<file path="src/rtl/hdmi_fb_scanout_arbiter.sv">
// hdmi_fb_scanout_arbiter
// Shares one single-port framebuffer RAM between HDMI scanout reads and
// camera pixel writes. Follows the transceiver raster and upscales a
// 2^S-reduced framebuffer. Scanout reads only on the first pixel of each
// 2^S group; every other slot, and all of blanking, belongs to the writer.
module hdmi_fb_scanout_arbiter #(
    parameter int H_PIXEL     = 1280,
    parameter int V_PIXEL     = 720,
    parameter int SCALE_SHIFT = 2,
    parameter int FB_ADDR_W   = 16,
    parameter int PIX_W       = 24
) (
    input  logic                 pixclk,
    input  logic                 reset,
    input  logic [20:0]          addr,
    input  logic                 vid_active,
    input  logic                 wr_valid,
    output logic                 wr_ready,
    input  logic [FB_ADDR_W-1:0] wr_addr,
    input  logic [PIX_W-1:0]     wr_data,
    output logic                 wr_err,
    output logic                 mem_en,
    output logic                 mem_we,
    output logic [FB_ADDR_W-1:0] mem_addr,
    output logic [PIX_W-1:0]     mem_wdata,
    input  logic [PIX_W-1:0]     mem_rdata,
    output logic [7:0]           red,
    output logic [7:0]           green,
    output logic [7:0]           blue,
    output logic                 frame_tick
);

    localparam int XW      = $clog2(H_PIXEL);
    localparam int YW      = $clog2(V_PIXEL);
    localparam int FB_W    = H_PIXEL >> SCALE_SHIFT;
    localparam int FB_SIZE = FB_W * (V_PIXEL >> SCALE_SHIFT);
    localparam int GRP_M   = (1 << SCALE_SHIFT) - 1;

    localparam logic [XW-1:0]        X_LAST    = XW'(H_PIXEL - 1);
    localparam logic [YW-1:0]        Y_LAST    = YW'(V_PIXEL - 1);
    localparam logic [XW-1:0]        X_MASK    = XW'(GRP_M);
    localparam logic [YW-1:0]        Y_MASK    = YW'(GRP_M);
    localparam logic [FB_ADDR_W-1:0] ROW_STEP  = FB_ADDR_W'(FB_W);
    localparam logic [FB_ADDR_W:0]   FB_LIMIT  = (FB_ADDR_W + 1)'(FB_SIZE);

    logic [XW-1:0]        x;
    logic [YW-1:0]        y;
    logic [FB_ADDR_W-1:0] row_base;
    logic                 synced;
    logic                 act_d1;
    logic                 rd_d1;
    logic [PIX_W-1:0]     hold;
    logic [PIX_W-1:0]     rgb;

    logic                 resync;
    logic [XW-1:0]        x_cur;
    logic [YW-1:0]        y_cur;
    logic [FB_ADDR_W-1:0] rb_cur;
    logic                 scan_req;
    logic                 wr_in_range;
    logic [FB_ADDR_W-1:0] rd_addr;

    // addr==0 during active video pins the raster to the frame origin this
    // very cycle, so the read issued now already uses the corrected position.
    assign resync      = vid_active && (addr == '0);
    assign x_cur       = resync ? '0 : x;
    assign y_cur       = resync ? '0 : y;
    assign rb_cur      = resync ? '0 : row_base;
    assign scan_req    = vid_active && ((x_cur & X_MASK) == '0);
    assign rd_addr     = rb_cur + FB_ADDR_W'(x_cur >> SCALE_SHIFT);
    assign wr_in_range = {1'b0, wr_addr} < FB_LIMIT;

    // Single owner per cycle: scanout read first, otherwise the writer.
    always_comb begin
        wr_ready  = reset && !scan_req;
        mem_en    = 1'b0;
        mem_we    = 1'b0;
        mem_addr  = '0;
        mem_wdata = '0;
        if (reset) begin
            if (scan_req) begin
                mem_en   = 1'b1;
                mem_addr = rd_addr;
            end else if (wr_valid && wr_in_range) begin
                mem_en    = 1'b1;
                mem_we    = 1'b1;
                mem_addr  = wr_addr;
                mem_wdata = wr_data;
            end
        end
    end

    // Raster counters, FB row base and end-of-frame pulse.
    always_ff @(posedge pixclk or negedge reset) begin
        if (!reset) begin
            x          <= '0;
            y          <= '0;
            row_base   <= '0;
            frame_tick <= 1'b0;
        end else begin
            frame_tick <= 1'b0;
            if (vid_active) begin
                if (x_cur == X_LAST) begin
                    x <= '0;
                    if (y_cur == Y_LAST) begin
                        y          <= '0;
                        row_base   <= '0;
                        frame_tick <= 1'b1;
                    end else begin
                        y        <= y_cur + 1'b1;
                        // Advance one FB row after the last screen line of each group.
                        row_base <= ((y_cur & Y_MASK) == Y_MASK) ? rb_cur + ROW_STEP : rb_cur;
                    end
                end else begin
                    x        <= x_cur + 1'b1;
                    y        <= y_cur;
                    row_base <= rb_cur;
                end
            end
        end
    end

    // Dropped out-of-range writes are reported one cycle after acceptance.
    always_ff @(posedge pixclk or negedge reset) begin
        if (!reset) wr_err <= 1'b0;
        else        wr_err <= wr_ready && wr_valid && !wr_in_range;
    end

    // Two-stage pixel pipeline; output stays black until the raster has been
    // aligned by an addr==0 resync since the last reset.
    always_ff @(posedge pixclk or negedge reset) begin
        if (!reset) begin
            synced <= 1'b0;
            act_d1 <= 1'b0;
            rd_d1  <= 1'b0;
            hold   <= '0;
            rgb    <= '0;
        end else begin
            synced <= synced || resync;
            act_d1 <= vid_active && (synced || resync);
            rd_d1  <= scan_req;
            if (rd_d1) hold <= mem_rdata;
            if (act_d1) rgb <= rd_d1 ? mem_rdata : hold;
            else        rgb <= '0;
        end
    end

    assign red   = rgb[PIX_W-1 -: 8];
    assign green = rgb[PIX_W-9 -: 8];
    assign blue  = rgb[PIX_W-17 -: 8];

endmodule

</file>
<file path="config.mk">
export PLATFORM = ihp-sg13g2
export DESIGN_NAME = hdmi_fb_scanout_arbiter
export DESIGN_NICKNAME = d
export VERILOG_FILES = /design/src/rtl/hdmi_fb_scanout_arbiter.sv
export SDC_FILE = /design/constraint.sdc
export NUM_CORES = 1
export LEC_CHECK = 0
export BUFFER_PORTS_ARGS = -buffer_cell sg13g2_buf_2
export CORE_MARGIN = 24
export CORE_UTILIZATION = 53
export DETAILED_ROUTE_END_ITERATION = 16
export GPL_TIMING_DRIVEN = 0
export PLACE_DENSITY = 0.82
export REMOVE_ABC_BUFFERS = 1
export SYNTH_ARGS = -nofsm -noshare
export SYNTH_HDL_FRONTEND = slang
export SYNTH_SLANG_ARGS = --single-unit
export TNS_END_PERCENT = 1
</file>
<file path="constraint.sdc">
create_clock -name pixclk -period 2.37 [get_ports pixclk]
set_clock_uncertainty 0.05 [all_clocks]
set_input_delay 0.474 -clock pixclk [delete_from_list [all_inputs] [get_ports pixclk]]
set_output_delay 0.474 -clock pixclk [all_outputs]
set_load 0.1 [all_outputs]
</file>
==> flow_summary_export.csv <==
group,metric,value,unit
cts,cts.sinks,90,
cts,clock_latency,330,ps
global_route,grt_pass1_wl,34.76,mm
sta,hold_viol,0,
detailed_routing,highest_layer,"Metal5",
sta,clock.fmax,0.3701,GHz
pwr,pwr_density_cell,355.5,nW/µm²
sta,rsz0062_at_grt,"true",
layout,final_area,11780,µm²
yosys,netlist_area,8702,µm²
layout,final_cell_mix,"buf_2 (121), dfrbpq_1 (88), buf_8 (67), and2_1 (53), o21ai_1 (50)",
cts,ctsHoldBuffers,0,
cts,clk_pin_slew,40,ps
floorplanning,die_h,176.1,µm
pwr,ir_drop,3836,µV
sta,setup_violations,40,
floorplanning,start_util,54.64,%
sta,fanout_violations,1,
sta,maxSlewHeadroom,84.32,%
pwr,intPower,3278,µW
global_route,track_usage,10.13,%
layout,nFillCells,640,
yosys,syn_area_per_cell,16.67,µm²
layout,final_layout_size_suffix_gt1_share,31.30,%
pwr,p_sw_share,21.75,%
floorplanning,nWellTaps,0,
floorplanning,die-area,31020,µm²
yosys,yosysTopAreaCell,"dfrbpq_1",
detailed_routing,drt_pass1_iterations,4,
worst_setup_path,slowest_delay,170,ps
sta,hold-worst-slack,255.1,ps
layout,syn_to_final_growth,35.43,%
yosys,ys_seq_area_share,50.67,%
worst_setup_path,start_kind,"primary input",
detailed_routing,drt_iter0_drc,367,
sta,timing.final.crit_period,2702,ps
place,dpl-instance-area,10100,µm²
floorplanning,core_area,15930,µm²
pwr,p_seq_share,59.4,%
detailed_routing,wl_metal4,1.690,mm
min_path,hold_class,"flop to flop",
layout,final_cells,722,
place,portBuffers,157,
detailed_routing,via_per_inst,6.496,
worst_setup_path,cp_cell_sequence,"buf_2, nor4_2, nand4_1, buf_2, buf_1, or2_1, buf_8, a22oi_1, o21ai_1, a221oi_1, buf_2, buf_8, or4_1, nand3_1, buf_8",
global_route,overflow,0,
status,status,"finished with violations",
sta,period_share,114.0,%
layout,finalNetCount,807,
worst_setup_path,critPathKind,"primary input to output pin",
worst_setup_path,crit_fanout,8,
pwr,p_leak,0.3768,µW
pwr,clkPwrFrac,21.6,%
detailed_routing,drtAntennaViolNets,0,
detailed_routing,wl_metal2,12.66,mm
worst_setup_path,cp_slowest_cell,"a221oi_1",
place,hpwl,17.00,mm
floorplanning,dieWidth,176.1,µm
yosys,synth_warnings,1,
pwr,switching_power,911.4,µW
sta,setup_tns,-6648,ps
flow_run,maxCapViolCount,0,
global_route,antenna_found_initial,0,
worst_setup_path,required,1850,ps
layout,final_core_util,73.99,%
worst_setup_path,crit_path_end_kind,"output pin",
yosys,synth-seq-cells,90,
pwr,power_frac_comb,19.0,%
detailed_routing,wl_per_cell,33.33,µm
global_route,grt_pass1_vias,4560,
layout,mostFrequentLayoutCell,"buf_2",
cts,cts_root_buf,"buf_4",
sta,tightest_slew,393.3,ps
detailed_routing,wl_metal3,9.708,mm
yosys,synth_top_area_share,50.67,%
cts,htree_levels,4,
sta,maxSlewViolCount,0,
detailed_routing,routed_wl,24.07,mm
floorplanning,fp-row-count,33,
cts,cts_inserted_buffers,17,
global_route,grt_max_degree,17,
detailed_routing,num_vias,4690,
cts,cts_tree,"done",
yosys,syn_inst,522,
worst_setup_path,arrival,2180,ps
detailed_routing,drc,0,
yosys,synth.distinct_cells,31,
sta,setup_ws,-332.2,ps
status,violations,"max-fanout violations, negative setup slack",
place,dp_cells,685,
floorplanning,io_pins,158,
yosys,ys_top_cells_by_area,"dfrbpq_1 (51%), and2_1 (6.6%), mux2_1 (5.2%)",
place,place_congestion,0.5977,
layout,diodes,0,
cts,clockBufferDepth,2,
==> stage by stage <==
| step | setup slack (ps) | power (µW) |
|---|---|---|
| 3_5_place_dp | -1167 | 3126 |
| 2_1_floorplan | -1696 | 2908 |
| 4_1_cts | -268.1 | 4117 |
| 3_3_place_gp | -1458 | 3074 |
| 5_1_grt | -440.3 | 4332 |
| 6_report | -332.2 | 4190 |
==> final timing paths <==
path	from	endpoint	slack (ps)	depth (start not counted)
max in group asynchronous	reset	rgb[11]	1070	5
setup reg to reg	x[0]	y[9]	60	10
setup / recovery	addr[3]	mem_addr[14]	-330	15
hold / removal	synced	synced	260	1
min in group asynchronous	reset	rgb[6]	640	3
hold reg to reg	synced	synced	260	1
==> synth_stat cells (all sizes together) <==
master	n
a21o	9
a21oi	23
a221oi	3
a22oi	5
and2	63
and3	5
and4	4
buf	47
dfrbpq	90
inv	19
mux2	25
nand2	48
nand2b	5
nand3	25
nand3b	5
nand4	8
nor2	26
nor2b	3
nor3	9
nor4	12
o21ai	50
or2	3
or3	1
or4	7
xnor2	17
xor2	10
==> power by group through the flow <==
| stage | clock network, µW | logic [µW] | registers [µW] |
|---|---|---|---|
| finish | 907 | 795 | 2490 |
| global route | 977 | 849 | 2510 |
| CTS | 906 | 737 | 2470 |
| detailed placement | 0 | 632 | 2490 |
| global placement | 0 | 555 | 2520 |
| floorplan | 0 | 412 | 2500 |
==> sequential cells by signal, indices dropped and copies added, names as in the netlist <==
register,count
rd_d1,1
synced,1
row_base,16
act_d1,1
wr_err,1
x,11
frame_tick,1
rgb,24
y,10
hold,24
==> cells by family (layout without fill, tap and decap cells) <==
group	count (synthesis)	in the layout	share of synthesized area [%]
flip-flops	90	90	50.67
XOR/XNOR	27	27	4.504
multiplexers	25	25	5.213
AO/OA/AOI/OAI	90	90	10.05
buffers and inverters	66	266	5.963
AND/OR/NAND/NOR	224	224	23.60
==> layer usage <==
layer	vias to the layer above	global-route usage, %
Metal3	228	14.28
Metal1	2239	-
Metal2	2219	27.03
Metal5	-	0
Metal4	4	0.7857
==> cell type report <==
class                   instances  area (µm²)  area share (%)
flip-flops and latches         90        4413           37.44
clock buffers                  17       391.9           3.326
multi-input cells             366        3870           32.84
clock inverters                 6       32.66          0.2771
repair buffers                224        2974           25.23
inverters                      19       103.4          0.8776
==> critical path, delay by kind of cell <==
family,cells,cell delay (ps)
buffers and inverters,7,720
and+or+nand+nor,5,660
AOI/OAI and AO/OA,3,330
==> timing repair <==
item | CTS | global route
pin swaps | 45 | 17
gates resized for setup | 134 | 30
endpoints found under the setup margin | 43 | 44
setup buffers | 13 | 2
No activity file was read; power rests on OpenSTA's default activity.
